===== src/rtl/eei_pkg.sv =====
// Shared execution-environment types for the fetch and decode front end.
// Holds machine width, address/instruction types and aligner sizing.
package eei;

    localparam int XLEN = 32;

    typedef logic [XLEN-1:0] Addr;
    typedef logic [31:0]     Inst;
    typedef logic [15:0]     HalfWord;

    localparam int ALIGN_BUF_HW = 4;

endpackage


===== src/rtl/halfword_fifo.sv =====
// Shifting halfword queue: 0..2 pops and 0..2 pushes per cycle.
// Pops shift the queue first; pushes append after the surviving entries.
module halfword_fifo
    import eei::*;
#(
    parameter int DEPTH = ALIGN_BUF_HW,
    localparam int CW = $clog2(DEPTH + 1)
) (
    input  logic          clk,
    input  logic          rst,
    input  logic          clr,
    input  logic [1:0]    push_n,
    input  HalfWord       push_a,
    input  HalfWord       push_b,
    input  logic [1:0]    pop_n,
    output HalfWord       head0,
    output HalfWord       head1,
    output logic [CW-1:0] count
);

    HalfWord q     [DEPTH];
    HalfWord q_nxt [DEPTH];
    int      base;
    int      cnt_nxt;

    always_comb begin
        base    = int'(count) - int'(pop_n);
        cnt_nxt = base + int'(push_n);
        for (int i = 0; i < DEPTH; i++) begin
            q_nxt[i] = '0;
            for (int j = 0; j < DEPTH; j++) begin
                if (j == i + int'(pop_n)) q_nxt[i] = q[j];
            end
            if (push_n != 2'd0 && i == base) q_nxt[i] = push_a;
            if (push_n == 2'd2 && i == base + 1) q_nxt[i] = push_b;
        end
    end

    always_ff @(posedge clk or posedge rst) begin
        if (rst) begin
            count <= '0;
            for (int i = 0; i < DEPTH; i++) q[i] <= '0;
        end else if (clr) begin
            count <= '0;
        end else begin
            count <= CW'(cnt_nxt);
            q     <= q_nxt;
        end
    end

    always_ff @(posedge clk) begin
        if (!rst && !clr) begin
            assert (cnt_nxt >= 0 && cnt_nxt <= DEPTH);
        end
    end

    assign head0 = q[0];
    assign head1 = q[1];

endmodule


===== src/rtl/inst_aligner.sv =====
// Slices in-order fetch words into one RVC or 32-bit instruction per transfer.
// Tracks instruction PC and the next expected fetch address; drops stale words.
module inst_aligner
    import eei::*;
#(
    parameter Addr RESET_PC = '0,
    parameter int  BUF_HW   = ALIGN_BUF_HW
) (
    input  logic    clk,
    input  logic    rst,
    input  logic    flush,
    input  Addr     flush_pc,
    input  logic    fetch_valid,
    output logic    fetch_ready,
    input  Addr     fetch_addr,
    input  Inst     fetch_data,
    output logic    out_valid,
    input  logic    out_ready,
    output Addr     out_pc,
    output Inst     out_bits,
    output logic    out_is_rvc
);

    localparam int CW = $clog2(BUF_HW + 1);

    Addr           cur_pc;
    Addr           exp_addr;
    logic          drop_lo;
    logic [CW-1:0] count;
    HalfWord       head0;
    HalfWord       head1;
    logic          head_rvc;
    logic          addr_ok;
    logic          push_fire;
    logic          pop_fire;
    logic [1:0]    push_n;
    logic [1:0]    pop_n;
    HalfWord       push_a;
    HalfWord       push_b;

    assign head_rvc  = head0[1:0] != 2'b11;
    assign addr_ok   = fetch_addr == exp_addr;
    // Stale words are always accepted so a redirect never stalls on them.
    assign fetch_ready = (BUF_HW - int'(count) >= 2) || !addr_ok;
    assign push_fire = fetch_valid && fetch_ready && addr_ok && !flush;

    assign out_valid  = !flush && (count >= CW'(2) ||
                        (count == CW'(1) && head_rvc));
    assign pop_fire   = out_valid && out_ready;
    assign out_bits   = head_rvc ? {16'b0, head0} : {head1, head0};
    assign out_is_rvc = head_rvc;
    assign out_pc     = cur_pc;

    always_comb begin
        push_n = 2'd0;
        push_a = fetch_data[15:0];
        push_b = fetch_data[31:16];
        if (push_fire) begin
            if (drop_lo) begin
                push_n = 2'd1;
                push_a = fetch_data[31:16];
            end else begin
                push_n = 2'd2;
            end
        end
        pop_n = pop_fire ? (head_rvc ? 2'd1 : 2'd2) : 2'd0;
    end

    halfword_fifo #(
        .DEPTH (BUF_HW)
    ) u_fifo (
        .clk    (clk),
        .rst    (rst),
        .clr    (flush),
        .push_n (push_n),
        .push_a (push_a),
        .push_b (push_b),
        .pop_n  (pop_n),
        .head0  (head0),
        .head1  (head1),
        .count  (count)
    );

    always_ff @(posedge clk or posedge rst) begin
        if (rst) begin
            cur_pc   <= RESET_PC;
            exp_addr <= {RESET_PC[XLEN-1:2], 2'b00};
            drop_lo  <= RESET_PC[1];
        end else if (flush) begin
            cur_pc   <= flush_pc;
            exp_addr <= {flush_pc[XLEN-1:2], 2'b00};
            drop_lo  <= flush_pc[1];
        end else begin
            if (pop_fire) begin
                cur_pc <= cur_pc + (head_rvc ? Addr'(2) : Addr'(4));
            end
            if (push_fire) begin
                exp_addr <= exp_addr + Addr'(4);
                drop_lo  <= 1'b0;
            end
        end
    end

endmodule


===== config.mk =====
export PLATFORM = ihp-sg13g2
export DESIGN_NAME = inst_aligner
export DESIGN_NICKNAME = d
export VERILOG_FILES = /design/src/rtl/eei_pkg.sv /design/src/rtl/halfword_fifo.sv /design/src/rtl/inst_aligner.sv
export SDC_FILE = /design/constraint.sdc
export NUM_CORES = 1
export LEC_CHECK = 0
export ABC_AREA = 1
export ABC_CLOCK_PERIOD_IN_PS = 7950
export BUFFER_PORTS_ARGS = -buffer_cell sg13g2_buf_2
export CORE_ASPECT_RATIO = 1.4
export CORE_MARGIN = 20
export CORE_UTILIZATION = 61
export CTS_CLUSTER_DIAMETER = 150
export DETAILED_ROUTE_END_ITERATION = 10
export GPL_ROUTABILITY_DRIVEN = 0
export GPL_TIMING_DRIVEN = 0
export PLACE_DENSITY_LB_ADDON = 0.12
export SETUP_SLACK_MARGIN = 0.3
export SLEW_MARGIN = 15
export SYNTH_ARGS = -nofsm -noshare
export SYNTH_HDL_FRONTEND = slang
export SYNTH_SLANG_ARGS = --single-unit

===== constraint.sdc =====
create_clock -name clk -period 7.95 [get_ports clk]
set_clock_uncertainty 0.05 [all_clocks]
set_input_delay 1.9875 -clock clk [delete_from_list [all_inputs] [get_ports clk]]
set_output_delay 1.9875 -clock clk [all_outputs]
set_load 0.02 [all_outputs]

Yosys cells after proc, flatten, opt, wreduce, memory -nomap -nowiden. Cells that the tools add are included.

Add/subtract/negate cells: 9. Eq/ne operators: 26. Magnitude comparators: 2. Reductions and logical operators: 31. Multiplexer cells: 39. Bitwise gates (word level): 1.

Operator list (count): $mux W16 (26); $eq A3 B32 Y1 const A (8); $logic_not A32 Y1 (6); $mux W32 (5); $eq A2 B32 Y1 const A (4); $add A32 B3 Y32 (1); $add A32 B3 Y32 const B (1); $eq A32 B32 Y1 (1); $logic_and A1 B1 Y1 (14); $eq A3 B4 Y1 const A (2); $mux W2 (4); $reduce_and A2 Y1 (4); $add A2 B2 Y3 const A (2); $mux W3 (2); $ne A6 B6 Y1 const B (1); $reduce_bool A2 Y1 (3); $add A4 B2 Y5 const B (1); $ne A5 B5 Y1 const B (1); $eq A2 B2 Y1 const A (2); $eq A2 B4 Y1 const A (1); $ge A4 B3 Y1 const B (1); $ne A4 B4 Y1 const B (1); $sub A3 B2 Y4 (1); $sub A3 B3 Y4 const A (1); 12 further kinds (15).

Input bits: 101. Output and inout bits: 67. Word-level logic and storage cells: 116. Register bits: 132.

Logic depth before layout (Yosys ltp). Gate-level depths: netlist of the first run.

Depth in word-level cells: 14. Gate-level depth with buffers: 17.

Modules after synthesis. Synthesis of the first run repeated with hierarchy kept, for this count alone.

Cells, all modules: 1378. Area total of the unflattened synthesis: 17059.9 sq um.

Modules (own cells, without submodules): halfword_fifo (cells an instance 813, area an instance 9427.0 sq um, instances 1); inst_aligner (cells an instance 565, area an instance 7632.9 sq um, instances 1).

Worst setup path before layout of the first run. Ideal clock, no wire load.

Kind: input -> output. Start point: in fetch_addr[16]. End point: out fetch_ready. Setup slack: 3290 ps. Required time: 5912 ps. Arrival time: 2622 ps. Cell stages on the path: 6. Cell sequence: xor2_1 > nor4_1 > nand4_1 > nor4_1 > and2_1 > nand2_1.

Cells in the longest elaborated chain, start to end: 3.

Ends and longest elaborated chain: from (decl) (line inst_aligner.sv:15) `input Addr fetch_addr,`; $eq A32 B32 Y1 (line inst_aligner.sv:42) `assign addr_ok = fetch_addr == exp_addr;`; $logic_not A1 Y1 (line inst_aligner.sv:44) `assign fetch_ready = (BUF_HW - int'(count) >= 2) || !addr_ok;`; $logic_or A1 B1 Y1 (line inst_aligner.sv:44); to (decl) (line inst_aligner.sv:14) `output logic fetch_ready,`.

Every way passes these cells.

Worst setup path after layout of the first run.
Start point: in fetch_addr[20]. End point: out fetch_ready.

Same word-level chain as after synthesis.

==> run metrics, run 1 <==
Static Leak=418 nW; CTS tree=built; root buf cell=buf_8; Initial Util=63.1%; GRT Max-Usage Layer=Metal2; CP required=5.91 ns; failing checks=max-fanout violations; CP max FO=2; CTS Hold Buffers Added=0; port bufs=167; crit-path leading delay family=simple AND/OR/NAND/NOR gates; Die ar.=36800 µm²; Metal3 routed WL=15.8 mm; Overflow after GRT=0; max cap viols=0; ant diodes=0; ANT nets after route=0; H-tree Lvls=5; CP max-delay cell=nor4_1; CP Launch Type=input port; fmax=200 MHz; first-pass GRT wire length=59.7 mm; Metal2 GRT Util=39.8%; CP cell instances=buf_2, inv_1, a22oi_1, nand4_1, nor4_1, and2_1, nand2_1, buf_2; GRT Metal4 Usage=1.30%; Num CTS Buffers=49; wire per inst=30.9 µm; crit end category=output port; syn avg cell area=14.0 µm²; Worst Hold Class=flip-flop to flip-flop; Worst-path clk slew=0.02 ns; # nets final=1396; later-pin clock latency in the skew report=0.37 ns; final period demand of the worst path=5.00 ns; Slew Viols, Final=0; Iteration-0 DRC Markers=810; Final setup viols=0; syn_nets=1104; CP Class=input port to output port; Hold Vio Cnt, Final=0; number of cells on the critical path=8; final total power=1.92 mW; vias in the first global route=8209; status=finished, violations left; pins over their fanout limit=1; Metal4 wire len=4.19 mm; cell depth of the worst flop-to-flop path=18; DRT Metal2 WL=20.0 mm; worst hold slack=0.255 ns; share of the yosys chip area belonging to registers=45.5%; largest net degree at the start of global routing=17; die width=168 µm; Peak supply drop=2.33 mV; cell depth of the worst hold path=2; synthesis-to-layout area growth=25.5%; vias per inst=6.73; worst relative slew slack=76.8%; post-synthesis instance total=1003; number of distinct library cells after synthesis=28; area of the core=22200 µm²; via count=8718; Yosys top cell area share=45.5%; IO Count=168; setup TNS=0 ns; Std-Cell Rows=46; yosys warns=1; Critical Path AT=2.97 ns; DPL Wire Length=30.8 mm; Clock Path Buffers=3; drt total wl=40.0 mm; chip height=219 µm; crit-path most repeated cell=buf_2; cell taking the most area after synthesis=dfrbpq_1; main area contributors after synthesis=dfrbpq_1, nand2_1, a22oi_1; RSZ-0062 raised after global routing=no; Tapcells=0; synthesized area=14000 µm²; Clock Sinks=130; Worst-Margin Slew=0.581 ns; Buf+Inv Stages, Crit Path=3; post-CTS setup buffers=0; post-cts resize count=0; drt pass-1 iters=5; Remaining DRCs=0; layout cell share with drive strength beyond 1=18.3%; Synth Register Bits=130; gr usage total=14.5%; CP peak stage delay=0.22 ns; power per cell area=109 nW/µm²; initial antenna violation count=0; crit share post-route=62.9%; Metal3 usage=19.7%
final cells by class:
cell class / count / area, µm²
Clock inverter: 2 / 10.9
Inverter: 120 / 653
Multi-Input combinational cell: 678 / 6420
Clock buffer: 49 / 1500
Buffer: 75 / 562
Fill cell: 936 / 4630
Timing Repair Buffer: 241 / 2050
Sequential cell: 130 / 6370
through the flow:
step,instance area [µm²],util [%],worst slack (ns),instances
finish,17600,79.1,2.95,1295
global placement,15500,69.9,2.54,1170
global route,17600,79.1,2.89,1295
floorplan,14000,-,3.29,1003
detailed placement,16100,72.3,2.96,1244
CTS,17600,79.1,2.96,1295
cells by family after synthesis:
family                 count (synthesis)  share of synthesized area (%)
buffers and inverters                195                           8.68
flip-flops                           130                           45.5
AO/OA/AOI/OAI                        265                           19.5
AND/OR/NAND/NOR                      383                           23.2
XOR/XNOR                              29                           3.01
multiplexers                           1                          0.130
worst reg2reg max path: stages, from the launching register on:
cell and delay (ns):
dfrbpq_1 0.20, nand2_2 0.07, nand2_1 0.06, a21oi_1 0.17, nand2_1 0.26, nor2_1 0.10
buf_1 0.20, xnor2_1 0.14, inv_1 0.05, nor3_1 0.04, buf_1 0.18, inv_1 0.23
nor2_1 0.07, buf_1 0.13, nor3_1 0.47, buf_1 0.22, buf_1 0.24, a22oi_1 0.11
nand2_1 0.05
power by group:
part           total, mW  internal (mW)  switching, mW
Sequential         0.942          0.919         0.0227
Combinational      0.132         0.0530         0.0787
Clock              0.847          0.596          0.251
flip-flops by register name, indices dropped and copies added, names as in the netlist:
| name | flops |
|---|---|
| drop_lo | 1 |
| u_fifo.q | 32 |
| u_fifo.head0 | 16 |
| out_pc | 32 |
| exp_addr | 30 |
| u_fifo.head1 | 16 |
| u_fifo.count | 3 |
synth_stat cells:
library cell	count
nor2b_1	21
buf_2	1
and2_1	1
nor4_1	3
a21oi_1	41
buf_1	73
nand4_1	14
xnor2_1	22
nand2_2	6
nand3_1	58
nand2b_1	14
nor2_1	54
or2_2	1
nor3_2	11
and3_1	16
a21o_1	18
nor3_1	6
o21ai_1	87
nand3b_1	2
a22oi_1	107
nor2_2	1
nand2_1	175
a221oi_1	12
buf_8	1
mux2_1	1
inv_1	120
dfrbpq_1	130
xor2_1	7
path summary, 6_finish.rpt:
check | startpoint | end | slack, ns
worst max-delay path | fetch_addr[20] | fetch_ready | 2.95
worst min-delay path | u_fifo.q[20]$_DFFE_PP0P_ | u_fifo.q[20]$_DFFE_PP0P_ | 0.26
worst max register to register | u_fifo.head0[0]$_DFFE_PP0P_ | u_fifo.head1[5]$_DFFE_PP0P_ | 4.76
worst min register to register | u_fifo.q[20]$_DFFE_PP0P_ | u_fifo.q[20]$_DFFE_PP0P_ | 0.26
max in group asynchronous | rst | u_fifo.head1[0]$_DFFE_PP0P_ | 5.07
min in group asynchronous | rst | u_fifo.q[29]$_DFFE_PP0P_ | 1.99
routing by layer:
layer,up-vias,share of wire [%]
Metal5,-,0.16
Metal4,11,10
Metal3,580,39
Metal2,4016,50
Metal1,4111,-
layout by cell type, fill, tap and decap left out:
cell      synthesis  final
nor3_1            6      6
nor3_2           11     11
a221oi_1         12     12
o21ai_1          87     87
nand3_1          58     58
nor2_2            1      1
and2_1            1      1
mux2_1            1      1
nand2b_1         14     14
a21o_1           18     18
nand3b_1          2      2
a22oi_1         107    107
nor4_1            3      3
or2_2             1      1
nand4_1          14     14
nand2_1         175    175
buf_1            73    147
dfrbpq_1        130    130
buf_8             1     34
buf_2             1    168
and3_1           16     16
xnor2_1          22     22
xor2_1            7      7
inv_1           120    122
nor2_1           54     54
nand2_2           6      6
buf_16            0     16
a21oi_1          41     41
nor2b_1          21     21
No activity file was read; power rests on OpenSTA's default activity.
==> inputs of run 2 (changes only) <==
ABC_CLOCK_PERIOD_IN_PS = 4700   (was 7950)
CORE_UTILIZATION = 57   (was 61)
clock period = 4.7 ns   (was 7.95 ns; I/O delays follow)
==> run metrics, run 2 (synthesis results as in run 1) <==
status=finished, violations left; failing checks=max-fanout violations; crit share post-route=80.6%; Remaining DRCs=0 (unchanged); largest net degree at the start of global routing=17 (unchanged); DPL Wire Length=31.2 mm (+1.5%); Worst-Margin Slew=0.533 ns (-0.0487 ns); Hold Vio Cnt, Final=0 (unchanged); Overflow after GRT=0 (unchanged); Iteration-0 DRC Markers=680 (-16%); Placed Cells=1242 (-0.16%); fin util=73.3% (-5.8 points); vias in the first global route=8090 (-1.4%); Clock Path Buffers=3 (unchanged); dpl cell area=16000 µm² (about the same); DRT Metal2 WL=20.3 mm (+1.7%); Initial Util=58.5% (-4.6 points); worst hold slack=0.255 ns (+0.0000190 ns); CP max-delay cell=nor2_1; RSZ-0062 raised after global routing=no; drt total wl=40.1 mm (+0.28%); fillers=1149 (+23%); via count=8579 (-1.6%); top layer in use=Metal4; Final setup viols=0 (unchanged); crit-path leading delay family=buffers and inverters; CTS tree=built; CP Class=input port to flip-flop; final period demand of the worst path=3.79 ns; CTS Hold Buffers Added=0 (unchanged); Die ar.=38900 µm² (+5.5%); CP cell instances=buf_2, inv_1, a22oi_1, nand4_1, nor4_1, and2_1, nand2_1, buf_1, nor2_1, buf_1, buf_1, buf_1, buf_1, a21o_1, inv_1, a221oi_1, o21ai_1; ant diodes=0 (unchanged); Clock Sinks=130 (unchanged); Worst-path clk slew=0.02 ns (about the same); first-pass GRT wire length=58.7 mm (-1.6%); Static Leak=516 nW (+24%); vias per inst=6.63 (-1.4%); Std-Cell Rows=48 (+4.3%); Buf+Inv Stages, Crit Path=8 (+5); crit-path most repeated cell=buf_1; setup TNS=0 ns (unchanged); power per cell area=185 nW/µm² (+69%); Slew Viols, Final=0 (unchanged); CP Launch Type=input port; IO Count=168 (unchanged); crit end category=flip-flop; root buf cell=buf_8; die width=172 µm (+2.6%); Num CTS Buffers=49 (unchanged); Final Non-Filler Cells=1293 (-0.15%); # nets final=1394 (-0.14%); max cap viols=0 (unchanged); drt pass-1 iters=5 (unchanged); ANT nets after route=0 (unchanged); Worst Hold Class=flip-flop to flip-flop; area of the core=24000 µm² (+7.9%); gr usage total=13.6% (-0.96 points); CP max FO=8 (+6); Metal4 wire len=4.20 mm (+0.38%); initial antenna violation count=0 (unchanged); Metal3 routed WL=15.6 mm (-1.2%); fmax=264 MHz; pins over their fanout limit=1 (unchanged); H-tree Lvls=5 (unchanged); most frequent cells in the layout=nand2_1, buf_2, buf_1; post-cts resize count=0 (unchanged); post-CTS setup buffers=0 (unchanged); wire per inst=31.0 µm (+0.44%); layout cell share with drive strength beyond 1=18.3% (+0.028 points); chip height=225 µm (+2.8%); Peak supply drop=4.71 mV (+100%); CP required=4.89 ns (-1.02 ns); worst relative slew slack=78.8% (+1.9 points); synthesis-to-layout area growth=25.4% (about the same); later-pin clock latency in the skew report=0.37 ns (about the same); CP peak stage delay=0.34 ns (+0.12 ns); most common cell after layout, fill and taps aside=nand2_1; Critical Path AT=3.97 ns (+1.00 ns); post-route cell area=17600 µm² (about the same); Tapcells=0 (unchanged); port bufs=167 (unchanged)
## run 2: per-layer routing
layer / vias to the layer above / GRT usage (%)
Metal5: - / 0
Metal2: 3978 / 36.6
Metal1: 4103 / -
Metal3: 498 / 18.1
Metal4: 0 / 1.60
## run 2: metrics by stage
| stage | power [mW] | setup slack [ns] |
|---|---|---|
| detailed placement | 1.82 | 0.641 |
| floorplan | 1.72 | 1.04 |
| CTS | 3.24 | 0.980 |
| global route | 3.32 | 0.768 |
| finish | 3.25 | 0.911 |
| global placement | 1.82 | 0.0742 |
## run 2: worst reg2reg max path: stages, from the launching register on
cell and delay, ns:
dfrbpq_1 0.20, inv_1 0.10, a22oi_1 0.13, nand4_1 0.21, nor4_1 0.25, and2_1 0.17
nand2_1 0.05, buf_1 0.17, nor2_1 0.34, buf_1 0.21, buf_1 0.24, buf_1 0.19
buf_1 0.24, a21o_1 0.19, inv_1 0.07, a221oi_1 0.18, o21ai_1 0.09
## run 2: final timing paths
path	from	slack, ns	end	depth (start not counted)
setup reg to reg	exp_addr[3]$_DFFE_PP0P_	1.50	u_fifo.q[19]$_DFFE_PP0P_	16
hold / removal	u_fifo.q[1]$_DFFE_PP0P_	0.26	u_fifo.q[1]$_DFFE_PP0P_	2
hold reg to reg	u_fifo.q[1]$_DFFE_PP0P_	0.26	u_fifo.q[1]$_DFFE_PP0P_	2
max in group asynchronous	rst	2.73	exp_addr[16]$_DFFE_PP0P_	5
setup / recovery	fetch_addr[20]	0.91	u_fifo.q[19]$_DFFE_PP0P_	17
min in group asynchronous	rst	1.18	u_fifo.q[31]$_DFFE_PP0P_	3
## run 2: layout make-up
| cell class | instances | area, µm² | share of cell area (%) |
|---|---|---|---|
| plain buffers | 75 | 562 | 3.20 |
| multi-input cells | 678 | 6420 | 36.6 |
| inverters | 120 | 653 | 3.72 |
| flip-flops and latches | 130 | 6370 | 36.3 |
| clock buffers | 49 | 1500 | 8.57 |
| repair buffers | 239 | 2040 | 11.6 |
| clock inverters | 2 | 10.9 | 0.0620 |
## run 2: power breakdown
group          switching (mW)  internal (mW)  total [mW]
logic                   0.132         0.0895       0.222
clock network           0.428           1.01        1.44
registers              0.0377           1.56        1.59
